<file path="src/rtl/utf8_stream_decoder.sv">
// Streaming UTF-8 byte-to-code-point decoder with a record FIFO on the output.
// Optional build macro UTF8_PROPS_EN adds per-record character-property flags (out_props).
module utf8_stream_decoder #(
    parameter int unsigned MAX_LEN    = 4,
    parameter int unsigned FIFO_DEPTH = 4
) (
    input  logic        clk,
    input  logic        rst,
    input  logic        chk_range,
    input  logic [7:0]  in_data,
    input  logic        in_valid,
    output logic        in_ready,
    input  logic        flush,
    output logic [31:0] out_cp,
    output logic [4:0]  out_err,
`ifdef UTF8_PROPS_EN
    output logic [4:0]  out_props,
`endif
    output logic        out_valid,
    input  logic        out_ready
);

    localparam int unsigned AW = $clog2(FIFO_DEPTH);
    localparam logic [4:0] ERR_RETRY   = 5'b10001;
    localparam logic [4:0] ERR_INVALID = 5'b10010;

    typedef enum logic [1:0] {IDLE, CONT, REPLAY} state_t;

    state_t      state, n_state;
    logic [2:0]  need, n_need, len, n_len;
    logic [30:0] cp, n_cp, acc;
    logic [7:0]  hold_byte, n_hold, cur;
    logic        flush_pending, n_fpend;
    logic        proc, push, pop, full, ovl, nu;
    logic [30:0] push_cp;
    logic [4:0]  push_err;

    logic [30:0] mem_cp  [FIFO_DEPTH];
    logic [4:0]  mem_err [FIFO_DEPTH];
    logic [AW-1:0] wr_ptr, rd_ptr;
    logic [AW:0]   count;

    function automatic logic [30:0] min_cp(input logic [2:0] l);
        case (l)
            3'd2:    min_cp = 31'h80;
            3'd3:    min_cp = 31'h800;
            3'd4:    min_cp = 31'h10000;
            3'd5:    min_cp = 31'h200000;
            default: min_cp = 31'h4000000;
        endcase
    endfunction

    assign full      = (count == (AW+1)'(FIFO_DEPTH));
    assign out_valid = (count != '0);
    assign pop       = out_valid && out_ready;
    assign in_ready  = !full && (state != REPLAY);
    assign out_cp    = out_valid ? {1'b0, mem_cp[rd_ptr]} : '0;
    assign out_err   = out_valid ? mem_err[rd_ptr] : '0;

    always_comb begin
        n_state  = state;
        n_need   = need;
        n_len    = len;
        n_cp     = cp;
        n_hold   = hold_byte;
        n_fpend  = flush_pending;
        push     = 1'b0;
        push_cp  = '0;
        push_err = '0;
        acc      = '0;
        ovl      = 1'b0;
        nu       = 1'b0;
        cur      = (state == REPLAY) ? hold_byte : in_data;
        // A held byte only replays once its possible record has a free slot.
        proc     = (state == REPLAY) ? !full : (in_valid && in_ready);

        if (proc) begin
            if (state == CONT) begin
                if (cur[7:6] == 2'b10) begin
                    acc    = {cp[24:0], cur[5:0]};
                    n_cp   = acc;
                    n_need = need - 3'd1;
                    if (need == 3'd1) begin
                        ovl      = (acc < min_cp(len));
                        nu       = chk_range && (acc > 31'h10FFFF);
                        push     = 1'b1;
                        push_cp  = acc;
                        push_err = {ovl | nu, nu, ovl, 1'b0, 1'b0};
                        n_state  = IDLE;
                    end
                end else begin
                    push     = 1'b1;
                    push_cp  = cp;
                    push_err = ERR_RETRY;
                    n_hold   = cur;
                    n_state  = REPLAY;
                end
            end else begin
                n_state = IDLE;
                if (cur[7] == 1'b0) begin
                    push    = 1'b1;
                    push_cp = {23'd0, cur};
                end else if (cur[7:5] == 3'b110) begin
                    n_cp = {26'd0, cur[4:0]}; n_len = 3'd2; n_need = 3'd1; n_state = CONT;
                end else if (cur[7:4] == 4'b1110) begin
                    n_cp = {27'd0, cur[3:0]}; n_len = 3'd3; n_need = 3'd2; n_state = CONT;
                end else if (cur[7:3] == 5'b11110) begin
                    n_cp = {28'd0, cur[2:0]}; n_len = 3'd4; n_need = 3'd3; n_state = CONT;
                end else if (MAX_LEN == 6 && cur[7:2] == 6'b111110) begin
                    n_cp = {29'd0, cur[1:0]}; n_len = 3'd5; n_need = 3'd4; n_state = CONT;
                end else if (MAX_LEN == 6 && cur[7:1] == 7'b1111110) begin
                    n_cp = {30'd0, cur[0]};   n_len = 3'd6; n_need = 3'd5; n_state = CONT;
                end else begin
                    push     = 1'b1;
                    push_cp  = {23'd0, cur};
                    push_err = ERR_INVALID;
                end
            end
        end

        // Flush acts on the post-byte state; it waits if this cycle's slot is taken or a replay is due.
        if (flush || flush_pending) begin
            if (n_state == CONT) begin
                if (!push && !full) begin
                    push     = 1'b1;
                    push_cp  = n_cp;
                    push_err = ERR_INVALID;
                    n_state  = IDLE;
                    n_fpend  = 1'b0;
                end else begin
                    n_fpend = 1'b1;
                end
            end else if (n_state == REPLAY) begin
                n_fpend = 1'b1;
            end else begin
                n_fpend = 1'b0;
            end
        end
    end

    always_ff @(posedge clk) begin
        if (rst) begin
            state         <= IDLE;
            need          <= '0;
            len           <= '0;
            cp            <= '0;
            hold_byte     <= '0;
            flush_pending <= 1'b0;
            wr_ptr        <= '0;
            rd_ptr        <= '0;
            count         <= '0;
        end else begin
            state         <= n_state;
            need          <= n_need;
            len           <= n_len;
            cp            <= n_cp;
            hold_byte     <= n_hold;
            flush_pending <= n_fpend;
            if (push) wr_ptr <= wr_ptr + 1'b1;
            if (pop)  rd_ptr <= rd_ptr + 1'b1;
            count <= count + (AW+1)'(push) - (AW+1)'(pop);
        end
    end

    always_ff @(posedge clk) begin
        if (push) begin
            mem_cp[wr_ptr]  <= push_cp;
            mem_err[wr_ptr] <= push_err;
        end
    end

`ifdef UTF8_PROPS_EN
    logic [4:0] mem_props [FIFO_DEPTH];

    function automatic logic [4:0] props_of(input logic [30:0] c);
        logic ctl, sur, hi, prv, nch;
        ctl = (c < 31'h20) || (c >= 31'h7F && c <= 31'h9F);
        sur = (c >= 31'hD800) && (c <= 31'hDFFF);
        hi  = (c > 31'h10FFFF);
        prv = (c >= 31'hE000 && c <= 31'hF8FF) || (c >= 31'hF0000 && c <= 31'hFFFFD) ||
              (c >= 31'h100000 && c <= 31'h10FFFD);
        nch = (c >= 31'hFDD0 && c <= 31'hFDEF) || (c[15:0] >= 16'hFFFE && !hi);
        props_of = {nch, prv, hi, sur, ctl};
    endfunction

    always_ff @(posedge clk) begin
        if (push) mem_props[wr_ptr] <= props_of(push_cp);
    end

    assign out_props = out_valid ? mem_props[rd_ptr] : '0;
`endif

endmodule

</file>
<file path="config.mk">
export PLATFORM = asap7
export DESIGN_NAME = utf8_stream_decoder
export DESIGN_NICKNAME = d
export VERILOG_FILES = /design/src/rtl/utf8_stream_decoder.sv
export SDC_FILE = /design/constraint.sdc
export NUM_CORES = 1
export LEC_CHECK = 0
export ABC_AREA = 1
export ABC_CLOCK_PERIOD_IN_PS = 397
export BUFFER_PORTS_ARGS = -buffer_cell BUFx2_ASAP7_75t_R
export CAP_MARGIN = 10
export CORE_MARGIN = 1
export CORE_UTILIZATION = 40
export CORNER = TC
export CTS_CLUSTER_DIAMETER = 40
export CTS_CLUSTER_SIZE = 25
export DETAILED_ROUTE_END_ITERATION = 10
export SYNTH_ARGS = -nofsm -noshare
export SYNTH_HDL_FRONTEND = slang
export SYNTH_SLANG_ARGS = --single-unit
</file>
<file path="constraint.sdc">
# times in ps, capacitances in fF
create_clock -name clk -period 397 [get_ports clk]
set_input_delay 59.55 -clock clk [delete_from_list [all_inputs] [get_ports clk]]
set_output_delay 59.55 -clock clk [all_outputs]
set_load 0.5 [all_outputs]
</file>
==> results.md, run 1 <==
| Result | Value |
|---|---|
| Setup repair after global routing missed its margin | true |
| Switching share of power | 0.422 |
| Core Region | 413 µm² |
| Register share of total power | 0.360 |
| Routed wire length | 3.77 mm |
| Commonest cells post-synth | AO21x1_ASAP7_75t_R, DFFHQNx1_ASAP7_75t_R, OAI21x1_ASAP7_75t_R |
| Largest net degree at the start of global routing | 73 |
| Cell area reported after detailed placement | 175 µm² |
| # Max-Cap Violations | 0 |
| Portion of synthesized cell area occupied by the leading cell type | 0.350 |
| Clock Skews | 7.88 ps |
| Rel. slew slack | 0.393 |
| Kind of end point of the critical path | output port |
| Hold Violations, Final | 0 |
| Total of flip-flops plus latches after synthesis | 201 |
| Unique masters post-synth | 34 |
| Maximum buffer depth of the clock tree | 3 |
| Overall via count from detail_route | 11900 |
| Area growth syn-to-layout | 7.74% |
| Initial core utilization | 0.406 |
| Proportion of layout cells with a drive suffix above 1 | 0.183 |
| First-pass GRT wire length | 5.79 mm |
| Vias in the first global route | 10700 |
| Cell types occupying the most area after synthesis | DFFHQNx1_ASAP7_75t_R, OAI21x1_ASAP7_75t_R, AOI21x1_ASAP7_75t_R |
| Number of buffers and inverters on the critical path | 3 |
| Leading cell type by number of instances after synthesis | AO21x1_ASAP7_75t_R |
| Slowest cell on the critical path | DFFHQNx2_ASAP7_75t_R |
| Adder and majority gate portion of the synthesized area | 0.00122 |
| Antenna diode count | 0 |
| Post-route antenna net violation count | 0 |
| Data arrival, critical path | 329 ps |
| Basic-gate share of the synthesized area counting and, or, nand and nor cells | 0.110 |
| Final hold slack | 7.48 ps |
| Number of cells produced by synthesis | 1371 |
| Warning count from the yosys run | 1 |
| Rows | 75 |
| Hold bufs inserted after CTS | 0 |
| Most instantiated flip-flop cell in the synthesis netlist | DFFHQNx1_ASAP7_75t_R |
| Dominant combinational cell family by area after synthesis | compound AO/OA/AOI/OAI gates |
| Congestion Overflow GR | 0 |
| Via density per instance | 7.53 |
| Reg-to-reg startpoint | state[0]$_SDFF_PP0_ |
| Critical-path cell list | INVx3 > BUFx16f > AO21x1 > AO21x1 > AOI21x1 > BUFx2 |
| Reg2reg setup slack | 9 ps |
| Worst vdd ir | 5.86 mV |
| Post-layout util | 0.437 |
| CP delay by family, top | compound AO/OA/AOI/OAI gates |
| Largest area contributor in the netlist | DFFHQNx1_ASAP7_75t_R |
| Synthesized-area fraction occupied by ao, oa, aoi and oai cells | 0.428 |
| Time the worst path needs with I/O delays and setup | 389 ps |
| Maximum fanout encountered on the critical timing path | 36 |
| Register area share after synthesis | 0.350 |
| Area of the die | 505 µm² |
| Number of nets at the end of the flow | 1443 |
| Proportion of register bits with asynchronous set or reset after synthesis | 0 |
| Detailed placement HPWL | 2.57 mm |
| Die Wd | 22.5 µm |
| Peak clock frequency supported by timing | 2570 MHz |
| CP dominant cell by count | AO21x1_ASAP7_75t_R |
| Worst min-delay path class | input port to register |
| DRC | 0 |
| Average wire length per cell after detail routing | 2.38 µm |
| Syn Area/Cell | 0.122 µm² |
| CTS tree | built |
| H-Tree Level Count | 1 |
| Violation count after the first detailed-route iteration | 240 |
| WL M3 | 1.86 mm |
| Tot GR Track Use | 0.0886 |
| M4 Wirelength | 241 µm |
| Ratio of final minimum period to clock period | 0.980 |
| Combinational Power Share | 0.522 |
| Syn_nets | 1386 |
| Areal power density over the cells | 15200 nW/µm² |
| Design area | 181 µm² |
| Cell area after synthesis | 168 µm² |
| Clock-pin transition on the worst setup and hold timing paths | 29 ps |
| Leakage power figure | 161 nW |
| Final setup viols | 0 |
| TritonCTS Buffers | 12 |
| Endpoint of the lowest-slack register-to-register path | wr_ptr[0]$_SDFFE_PP0P_ |
| Count of cells along the worst register-to-register path | 12 |
| Die span in y | 22.5 µm |
| Number of search-and-repair iterations in the first detailed-routing pass | 4 |
| Number of port buffers | 51 |
| Final RePlAce weighted congestion | 0.555 |
| Clock latency on the worst-skew pair | 91 ps |
| Total clock sinks | 201 |
| Launching element type of the critical path | register |
| Count of pins on the block boundary | 53 |
| M2 wire length | 1.61 mm |
| Worst hold path startpoint | flush |
| Layout filler cell count | 2076 |
| Hold path cells | 3 |
| Switching power | 1.16 mW |
| Actual slew at the worst max-slew pin | 194 ps |
| Root buffer selected by CTS | BUFx4_ASAP7_75t_R |
| Power Internal | 1.59 mW |
| Number of slew-limit violations in the final report | 0 |
| Status | finished, final reports clean |
| Share of the synthesized netlist area taken by xor and xnor gates | 0.000956 |
| Worst setup path category | register to output port |
| Critical Path Max Stage Delay | 73 ps |
| Critical Path RT | 337 ps |
| Min-Delay Endpoint | flush_pending$_SDFFE_PP0P_ |
| Clock group share of total power | 0.118 |
## area by class of cell
class	count	area (µm²)	area share
multi-input combinational	868	91.0	0.503
sequential	201	58.7	0.325
timing repair buffer	140	14.3	0.0792
inverter	204	9.29	0.0514
tap	150	4.37	0.0242
clock buffer	19	2.49	0.0138
clock inverter	1	0.554	0.00307
tie	1	0.0437	0.000242
## kinds of logic after synthesis
group                      count (synthesis)
and+or+nand+nor                          194
other                                      1
buffers and inverters                    302
xor gates and xnor gates                   1
DFF                                      201
AOI/OAI and AO/OA                        671
adders and majority gates                  1
## repair_timing
item	CTS	global route
pin swaps	3	19
gates cloned	1	1
endpoints found under the setup margin	56	163
setup buffers	3	12
resized for setup	3	31
## power groups by stage
stage	sequential (mW)	clock, mW	combinational, mW
after floorplan	1.00	0	1.15
after global placement	1.02	0	1.39
after detailed placement	1.02	0	1.39
after CTS	0.987	0.329	1.41
after global routing	0.998	0.344	1.51
final	0.987	0.324	1.43
## flip-flops by register name, summed over array words and instances (netlist names), named ones only
name,count
flush_pending,1
rd_ptr,2
mem_cp,124
wr_ptr,2
cp,31
state,2
hold_byte,8
len,3
count,3
mem_err,20
need,3
## metal layers
layer	vias up	global-route usage	part of all wire
M7	-	0	0
M6	0	0	0
M5	0	0.00997	0.015
M4	49	0.0109	0.064
M3	514	0.185	0.49
M2	6688	0.222	0.43
M1	4669	-	-
## layout by cell type, fill, tap and decap left out, types with 2 or more instances in the layout
cell and count:
AO21x1_ASAP7_75t_R 218, OAI21x1_ASAP7_75t_R 200, DFFHQNx1_ASAP7_75t_R 199, AOI21x1_ASAP7_75t_R 197, INVx1_ASAP7_75t_R 193, NAND2x1_ASAP7_75t_R 58
BUFx2_ASAP7_75t_R 53, BUFx3_ASAP7_75t_R 53, NOR2x1_ASAP7_75t_R 51, OA21x2_ASAP7_75t_R 36, BUFx6f_ASAP7_75t_R 32, AND2x2_ASAP7_75t_R 24
OR3x1_ASAP7_75t_R 19, AND3x1_ASAP7_75t_R 18, BUFx8_ASAP7_75t_R 11, OA22x2_ASAP7_75t_R 8, NAND2x2_ASAP7_75t_R 6, INVx2_ASAP7_75t_R 5
NAND3x1_ASAP7_75t_R 4, INVx3_ASAP7_75t_R 4, NOR3x1_ASAP7_75t_R 4, AO22x1_ASAP7_75t_R 4, AND4x1_ASAP7_75t_R 4, OA211x2_ASAP7_75t_R 4
AO21x2_ASAP7_75t_R 3, AND2x4_ASAP7_75t_R 3, BUFx4_ASAP7_75t_R 3, BUFx4f_ASAP7_75t_R 3, AO31x2_ASAP7_75t_R 2, NAND3x2_ASAP7_75t_R 2
BUFx12f_ASAP7_75t_R 2
## per-stage QoR
step,instances,setup WS (ps),setup TNS [ps],power (mW)
finish,1584,8.05,0,2.74
detailed placement,1548,-6.52,-92.2,2.41
global route,1584,-1.86,-10.1,2.86
floorplan,1371,-14.4,-17.6,2.15
CTS,1572,-0.852,-1.42,2.72
global placement,1548,-0.180,-0.205,2.40
## worst reg2reg max path: cells and delay by family (launching register included)
| family | cells | stage delay, ps |
|---|---|---|
| flip-flops | 1 | 58 |
| AO/OA/AOI/OAI | 6 | 164 |
| buffers and inverters | 4 | 105 |
| AND/OR/NAND/NOR | 2 | 49 |
## worst max path at each step
| stage | from | to | slack (ps) | cells after the start |
|---|---|---|---|---|
| finish | register | out_cp[10] | 8 | 6 |
| global route | state[1]$_SDFF_PP0_ | count[2]$_SDFF_PP0_ | -2 | 14 |
| CTS | state[1]$_SDFF_PP0_ | mem_err[3][2]$_DFFE_PP_ | -0.9 | 13 |
| detailed placement | state[1]$_SDFF_PP0_ | mem_cp[2][1]$_DFFE_PP_ | -7 | 13 |
| global placement | state[1]$_SDFF_PP0_ | mem_cp[2][1]$_DFFE_PP_ | -0.2 | 13 |
| floorplan | state[1]$_SDFF_PP0_ | count[2]$_SDFF_PP0_ | -14 | 15 |
No activity file was read; power rests on OpenSTA's default activity.
==> inputs of run 2 (changes only) <==
--- a/config.mk
+++ b/config.mk
@@ -7,7 +7,6 @@
 export LEC_CHECK = 0
 export ABC_AREA = 1
 export ABC_CLOCK_PERIOD_IN_PS = 397
-export BUFFER_PORTS_ARGS = -buffer_cell BUFx2_ASAP7_75t_R
 export CAP_MARGIN = 10
 export CORE_MARGIN = 1
 export CORE_UTILIZATION = 40
@@ -15,6 +14,7 @@
 export CTS_CLUSTER_DIAMETER = 40
 export CTS_CLUSTER_SIZE = 25
 export DETAILED_ROUTE_END_ITERATION = 10
+export DONT_BUFFER_PORTS = 1
 export SYNTH_ARGS = -nofsm -noshare
 export SYNTH_HDL_FRONTEND = slang
 export SYNTH_SLANG_ARGS = --single-unit
==> results.md, run 2 (same netlist as run 1, synthesis figures left out) <==
| Result | Value | Delta |
|---|---|---|
| Status | finished, final reports clean | unchanged |
| Switching power | 1.14 mW | was 1.16 mW |
| Vias in the first global route | 10400 | was 10700 |
| Area growth syn-to-layout | 5.30% | was 7.74% |
| Hold Violations, Final | 0 | unchanged |
| Number of nets at the end of the flow | 1399 | was 1443 |
| Areal power density over the cells | 15000 nW/µm² | was 15200 nW/µm² |
| Routed wire length | 3.79 mm | was 3.77 mm |
| Worst min-delay path class | input port to register | unchanged |
| Layout filler cell count | 2065 | was 2076 |
| Worst-case setup margin in the final layout | 7.71 ps | was 8.05 ps |
| Post-route antenna net violation count | 0 | unchanged |
| Average wire length per cell after detail routing | 2.46 µm | was 2.38 µm |
| Rows | 75 | unchanged |
| Worst setup path category | register to register | was register to output port |
| Register with the most flip-flops | mem_cp | unchanged |
| Rel. slew slack | 0.127 | was 0.393 |
| Number of non-filler instances in the completed layout | 1540 | was 1584 |
| Hold path cells | 4 | was 3 |
| Max reg flops | 124 | unchanged |
| Kind of end point of the critical path | register | was output port |
| Maximum buffer depth of the clock tree | 3 | unchanged |
| Leading cell type in the layout, fill and taps excluded | AO21x1_ASAP7_75t_R | unchanged |
| Via density per instance | 7.68 | was 7.53 |
| Time the worst path needs with I/O delays and setup | 389 ps | about the same |
| Ratio of final minimum period to clock period | 0.981 | was 0.980 |
| TritonCTS Buffers | 12 | unchanged |
| CTS tree | built | unchanged |
| Overall via count from detail_route | 11800 | was 11900 |
| Number of port buffers | 0 | was 51 |
| Cell Count Post-Placement | 1500 | was 1548 |
| Top Registers | mem_cp: 124 flops, cp: 31 flops, mem_err: 20 flops | unchanged |
| Leakage power figure | 155 nW | was 161 nW |
| Final setup viols | 0 | unchanged |
| Detailed placement HPWL | 2.55 mm | was 2.57 mm |
| Placement-stage worst setup slack | -5.20 ps | was -6.52 ps |
| Proportion of layout cells with a drive suffix above 1 | 0.159 | was 0.183 |
| Launching element type of the critical path | register | unchanged |
| Congestion Overflow GR | 0 | unchanged |
| Number of slew-limit violations in the final report | 0 | unchanged |
| Die span in y | 22.5 µm | unchanged |
| Tot GR Track Use | 0.0896 | was 0.0886 |
| Critical Path RT | 482 ps | was 337 ps |
| Die Wd | 22.5 µm | unchanged |
| DRC | 0 | unchanged |
| Final hold slack | 4.89 ps | was 7.48 ps |
| Combinational Power Share | 0.502 | was 0.522 |
| H-Tree Level Count | 1 | unchanged |
| Clock group share of total power | 0.123 | was 0.118 |
| Overall power consumption | 2.65 mW | was 2.74 mW |
| Number of search-and-repair iterations in the first detailed-routing pass | 4 | unchanged |
| First-pass GRT wire length | 5.81 mm | was 5.79 mm |
| Count of cells along the worst register-to-register path | 12 | unchanged |
| Initial core utilization | 0.406 | unchanged |
| Final RePlAce weighted congestion | 0.562 | was 0.555 |
| Cell area reported after detailed placement | 171 µm² | was 175 µm² |
| Largest net degree at the start of global routing | 61 | was 73 |
| # Max-Cap Violations | 0 | unchanged |
| Register share of total power | 0.376 | was 0.360 |
| Violation count after the first detailed-route iteration | 150 | was 240 |
| Peak clock frequency supported by timing | 2570 MHz | about the same |
| Area of the die | 505 µm² | unchanged |
| Worst vdd ir | 5.75 mV | was 5.86 mV |
| Clock latency on the worst-skew pair | 92 ps | was 91 ps |
| Root buffer selected by CTS | BUFx4_ASAP7_75t_R | unchanged |
| Power Internal | 1.51 mW | was 1.59 mW |
| Antenna diode count | 0 | unchanged |
| Switching share of power | 0.430 | was 0.422 |
| Total clock sinks | 201 | unchanged |
| Maximum fanout encountered on the critical timing path | 11 | was 36 |
| Actual slew at the worst max-slew pin | 279 ps | was 194 ps |
| Data arrival, critical path | 475 ps | was 329 ps |
| Clock-pin transition on the worst setup and hold timing paths | 31 ps | was 29 ps |
| Core Region | 413 µm² | unchanged |
| Count of pins on the block boundary | 53 | unchanged |
| Clock Skews | 9.11 ps | was 7.88 ps |
| Commonest cells after routing, fill and taps aside | AO21x1_ASAP7_75t_R, OAI21x1_ASAP7_75t_R, DFFHQNx1_ASAP7_75t_R, AOI21x1_ASAP7_75t_R, INVx1_ASAP7_75t_R | unchanged |
| Design area | 177 µm² | was 181 µm² |
run 2: cell count changes in the layout (fill, tap and decap cells not counted), moves of 2 or more:
cell	previous run	this run
BUFx2_ASAP7_75t_R	53	9
AND2x4_ASAP7_75t_R	3	1
BUFx3_ASAP7_75t_R	53	59
INVx3_ASAP7_75t_R	4	1
INVx2_ASAP7_75t_R	5	8
AND2x2_ASAP7_75t_R	24	26
INVx4_ASAP7_75t_R	0	2
BUFx12f_ASAP7_75t_R	2	0
BUFx6f_ASAP7_75t_R	32	29
NAND2x2_ASAP7_75t_R	6	8
run 2: stage by stage:
step,setup TNS [ps],utilization
after floorplan,-17.6,-
after CTS,0,0.423
after global routing,-5.20,0.427
final,0,0.427
after global placement,-6.01,0.414
after detailed placement,-89.6,0.414
run 2: worst max-delay path, stage by stage (launching register included):
cell	delay (ps)
DFFHQNx2_ASAP7_75t_R	81
INVx4_ASAP7_75t_R	20
OAI21x1_ASAP7_75t_R	18
OAI21x1_ASAP7_75t_R	24
NAND2x1_ASAP7_75t_R	23
AOI21x1_ASAP7_75t_R	17
OAI21x1_ASAP7_75t_R	29
AO31x2_ASAP7_75t_R	47
BUFx6f_ASAP7_75t_R	29
NAND2x2_ASAP7_75t_R	17
BUFx6f_ASAP7_75t_R	29
OAI21x1_ASAP7_75t_R	19
OAI21x1_ASAP7_75t_R	18
run 2: final cells by class:
class | instances | area (µm²) | share of cell area
clock buffers | 19 | 2.49 | 0.0141
clock inverters | 1 | 0.554 | 0.00314
inverters | 204 | 9.26 | 0.0524
multi-input cells | 869 | 91.0 | 0.515
flip-flops and latches | 201 | 58.7 | 0.332
well taps | 150 | 4.37 | 0.0248
tie cells | 1 | 0.0437 | 0.000248
repair buffers | 95 | 10.2 | 0.0576
run 2: routing by layer:
metal,GRT usage,vias up,routed length [µm]
M7,0,-,0
M6,0,0,0
M5,0.0119,0,70
M4,0.0178,57,303
M3,0.182,495,1850
M2,0.222,6690,1570
M1,-,4583,-
run 2: power groups by stage:
stage / clock (mW) / sequential, mW / combinational (mW)
2_1_floorplan: 0 / 1.00 / 1.15
3_3_place_gp: 0 / 1.02 / 1.31
3_5_place_dp: 0 / 1.02 / 1.31
4_1_cts: 0.330 / 0.996 / 1.32
5_1_grt: 0.345 / 1.01 / 1.41
6_report: 0.325 / 0.995 / 1.33
run 2: repair_timing:
item                                   in CTS  in global routing
hold buffers                                2                  1
pin swaps                                   0                  6
cloned                                      0                  2
setup buffers                               2                 13
setup endpoints to repair                 102                155
endpoints found under the hold margin      29                  1
resized for setup                           3                 15
run 2: final timing paths:
path | startpoint | endpoint | slack (ps)
worst max-delay path | state[0]$_SDFF_PP0_ | mem_cp[2][8]$_DFFE_PP_ | 8
worst min-delay path | in_data[3] | hold_byte[3]$_SDFFE_PP0P_ | 5
worst max register to register | state[0]$_SDFF_PP0_ | mem_cp[2][8]$_DFFE_PP_ | 8
worst min register to register | mem_err[0][1]$_DFFE_PP_ | mem_err[0][1]$_DFFE_PP_ | 52
==> inputs of run 3 (changes only) <==
--- a/config.mk
+++ b/config.mk
@@ -5,8 +5,6 @@
 export SDC_FILE = /design/constraint.sdc
 export NUM_CORES = 1
 export LEC_CHECK = 0
-export ABC_AREA = 1
-export ABC_CLOCK_PERIOD_IN_PS = 397
 export CAP_MARGIN = 10
 export CORE_MARGIN = 1
 export CORE_UTILIZATION = 40
==> results.md, run 3 <==
| Result | Value | Delta |
|---|---|---|
| Syn Area/Cell | 0.126 µm² | was 0.122 µm² |
| Hold Violations, Final | 0 | unchanged |
| Number of nets at the end of the flow | 1325 | was 1399 |
| Combinational Power Share | 0.471 | was 0.502 |
| Areal power density over the cells | 16600 nW/µm² | was 15000 nW/µm² |
| Final setup viols | 0 | unchanged |
| Maximum buffer depth of the clock tree | 3 | unchanged |
| Portion of synthesized cell area occupied by the leading cell type | 0.353 | was 0.350 |
| Vias in the first global route | 10200 | was 10400 |
| CTS tree | built | unchanged |
| Number of slew-limit violations in the final report | 0 | unchanged |
| Unique masters post-synth | 44 | was 34 |
| Most instantiated flip-flop cell in the synthesis netlist | DFFHQNx1_ASAP7_75t_R | unchanged |
| Data arrival, critical path | 470 ps | was 475 ps |
| Final hold slack | 5.96 ps | was 4.89 ps |
| Launching element type of the critical path | register | unchanged |
| Largest net degree at the start of global routing | 40 | was 61 |
| Count of pins on the block boundary | 53 | unchanged |
| Proportion of register bits with asynchronous set or reset after synthesis | 0 | unchanged |
| Cell area after synthesis | 166 µm² | was 168 µm² |
| Violation count after the first detailed-route iteration | 260 | was 150 |
| Top Registers | mem_cp: 124 flops, cp: 31 flops, mem_err: 20 flops | unchanged |
| Ratio of final minimum period to clock period | 0.982 | was 0.981 |
| Routed wire length | 3.76 mm | was 3.79 mm |
| Switching power | 0.971 mW | was 1.14 mW |
| Warning count from the yosys run | 1 | unchanged |
| Tot GR Track Use | 0.0887 | was 0.0896 |
| Detailed placement HPWL | 2.60 mm | was 2.55 mm |
| Core Region | 411 µm² | was 413 µm² |
| Register share of total power | 0.422 | was 0.376 |
| Count of cells along the worst register-to-register path | 9 | was 12 |
| Leading cell type by number of instances after synthesis | NAND2x1_ASAP7_75t_R | was AO21x1_ASAP7_75t_R |
| Actual slew at the worst max-slew pin | 166 ps | was 279 ps |
| Critical Path RT | 477 ps | was 482 ps |
| Post-route antenna net violation count | 0 | unchanged |
| Leakage power figure | 156 nW | was 155 nW |
| Antenna diode count | 0 | unchanged |
| Congestion Overflow GR | 0 | unchanged |
| Number of search-and-repair iterations in the first detailed-routing pass | 4 | unchanged |
| Max reg flops | 124 | unchanged |
| Overall via count from detail_route | 11700 | was 11800 |
| Rel. slew slack | 0.482 | was 0.127 |
| Root buffer selected by CTS | BUFx4_ASAP7_75t_R | unchanged |
| Register with the most flip-flops | mem_cp | unchanged |
| Clock Skews | 9.52 ps | was 9.11 ps |
| First-pass GRT wire length | 5.75 mm | was 5.81 mm |
| Initial core utilization | 0.403 | was 0.406 |
| Proportion of layout cells with a drive suffix above 1 | 0.380 | was 0.159 |
| Peak clock frequency supported by timing | 2560 MHz | was 2570 MHz |
| Worst setup path category | register to register | unchanged |
| Hold path cells | 2 | was 4 |
| Cell types occupying the most area after synthesis | DFFHQNx1_ASAP7_75t_R, NAND2x1_ASAP7_75t_R, OA21x2_ASAP7_75t_R | was DFFHQNx1_ASAP7_75t_R, OAI21x1_ASAP7_75t_R, AOI21x1_ASAP7_75t_R |
| Clock group share of total power | 0.108 | was 0.123 |
| Register area share after synthesis | 0.353 | was 0.350 |
| Largest area contributor in the netlist | DFFHQNx1_ASAP7_75t_R | unchanged |
| Rows | 75 | unchanged |
| Commonest cells after routing, fill and taps aside | NAND2x1_ASAP7_75t_R, DFFHQNx1_ASAP7_75t_R, OA21x2_ASAP7_75t_R, INVx1_ASAP7_75t_R, OA211x2_ASAP7_75t_R | was AO21x1_ASAP7_75t_R, OAI21x1_ASAP7_75t_R, DFFHQNx1_ASAP7_75t_R, AOI21x1_ASAP7_75t_R, INVx1_ASAP7_75t_R |
| Switching share of power | 0.338 | was 0.430 |
| Via density per instance | 7.98 | was 7.68 |
| Average wire length per cell after detail routing | 2.57 µm | was 2.46 µm |
| Total of flip-flops plus latches after synthesis | 201 | unchanged |
| Maximum fanout encountered on the critical timing path | 17 | was 11 |
| Total clock sinks | 201 | unchanged |
| Die span in y | 22.4 µm | was 22.5 µm |
| Final RePlAce weighted congestion | 0.582 | was 0.562 |
| H-Tree Level Count | 1 | unchanged |
| Number of cells produced by synthesis | 1319 | was 1371 |
| Kind of end point of the critical path | register | unchanged |
| Area of the die | 500 µm² | was 505 µm² |
| Setup repair after global routing missed its margin | false |  |
| Final-layout setup total negative slack | 0 ps | unchanged |
| DRC | 0 | unchanged |
| Time the worst path needs with I/O delays and setup | 390 ps | was 389 ps |
| Power Internal | 1.90 mW | was 1.51 mW |
| Worst min-delay path class | input port to register | unchanged |
| TritonCTS Buffers | 12 | unchanged |
| Die Wd | 22.4 µm | was 22.5 µm |
| Syn_nets | 1334 | was 1386 |
| Area growth syn-to-layout | 4.53% | was 5.30% |
| Status | finished, final reports clean | unchanged |
| Number of port buffers | 0 | unchanged |
| # Max-Cap Violations | 0 | unchanged |
| Leading cell type in the layout, fill and taps excluded | NAND2x1_ASAP7_75t_R | was AO21x1_ASAP7_75t_R |
| Worst vdd ir | 4.79 mV | was 5.75 mV |
| Commonest cells post-synth | NAND2x1_ASAP7_75t_R, DFFHQNx1_ASAP7_75t_R, OA21x2_ASAP7_75t_R | was AO21x1_ASAP7_75t_R, DFFHQNx1_ASAP7_75t_R, OAI21x1_ASAP7_75t_R |
| Clock latency on the worst-skew pair | 95 ps | was 92 ps |
| Clock-pin transition on the worst setup and hold timing paths | 33 ps | was 31 ps |
## run 3: changes by cell type after synthesis, sizes merged, moves of 26 or more
cell   previous run  this run
AOI21           197        12
OAI21           200        19
NAND2            64       220
AO21            221        87
OA21             36       155
OA211             4       100
INV             204       124
AND2             27        66
OA31              0        32
AND3             18        47
NOR2             52        26
## run 3: final timing paths
| kind | startpoint | endpoint | slack (ps) |
|---|---|---|---|
| setup / recovery | state[0]$_SDFF_PP0_ | mem_cp[1][0]$_DFFE_PP_ | 7 |
| hold / removal | out_ready | register | 6 |
| setup reg to reg | state[0]$_SDFF_PP0_ | mem_cp[1][0]$_DFFE_PP_ | 7 |
| hold reg to reg | mem_err[3][4]$_DFFE_PP_ | mem_err[3][4]$_DFFE_PP_ | 52 |
## run 3: cells by family (layout without fill, tap and decap cells)
logic type | count (synthesis) | in the layout | synth area share
compound gates | 459 | 459 | 0.327
xor+xnor | 7 | 7 | 0.00677
fa+ha+maj | 3 | 3 | 0.00281
buf+inv | 222 | 215 | 0.0797
flops | 201 | 201 | 0.353
other cells | 1 | 1 | 0.000264
simple gates | 426 | 426 | 0.230
## run 3: stage by stage
stage           util  setup WS [ps]  cells  total power [mW]  instance area, µm²
4_1_cts        0.421           5.49   1459              2.89                 173
3_3_place_gp   0.412           21.1   1432              2.58                 169
6_report       0.422           6.96   1462              2.87                 173
2_1_floorplan      -           7.52   1319              2.42                 166
5_1_grt        0.422           1.56   1462              2.99                 173
3_5_place_dp   0.412           21.3   1432              2.59                 169
## run 3: what timing repair did
action,in CTS,in global routing
endpoints found under the hold margin,9,2
cloned,0,0
hold buffers,7,2
resized for setup,0,4
setup endpoints to repair,28,37
setup buffers,4,1
## run 3: power by group through the flow
stage                     combinational (mW)  clock (mW)  sequential, mW
final                                   1.35       0.309            1.21
after global routing                    1.43       0.332            1.23
after CTS                               1.36       0.315            1.21
after detailed placement                1.34           0            1.25
after global placement                  1.33           0            1.25
after floorplan                         1.20           0            1.22
## run 3: metal layers
layer  part of all wire  vias to the layer above  wire (µm)  global-route usage
M7                    0                        -          0                   0
M6                    0                        0          0                   0
M5                0.018                        0         68              0.0122
M4                0.082                       56        308              0.0216
M3                 0.48                      568       1790               0.177
M2                 0.42                     6537       1590               0.219
M1                    -                     4504          -                   -
## run 3: worst max-delay path: stages (launching register included)
cell and delay [ps]:
DFFHQNx1_ASAP7_75t_R 63, INVx2_ASAP7_75t_R 25, OR4x1_ASAP7_75t_R 51, BUFx6f_ASAP7_75t_R 28
AND2x2_ASAP7_75t_R 40, NAND2x1_ASAP7_75t_R 30, BUFx3_ASAP7_75t_R 40, AND3x1_ASAP7_75t_R 38
OA21x2_ASAP7_75t_R 31, OA21x2_ASAP7_75t_R 24
## run 3: area by class of cell
class	instances	area, µm²
fill	2071	238
multi-input combinational	895	94.1
sequential	201	58.6
timing repair buffer	75	8.03
inverter	124	5.48
tap	150	4.37
clock buffer	15	2.20
clock inverter	1	0.554
tie	1	0.0437
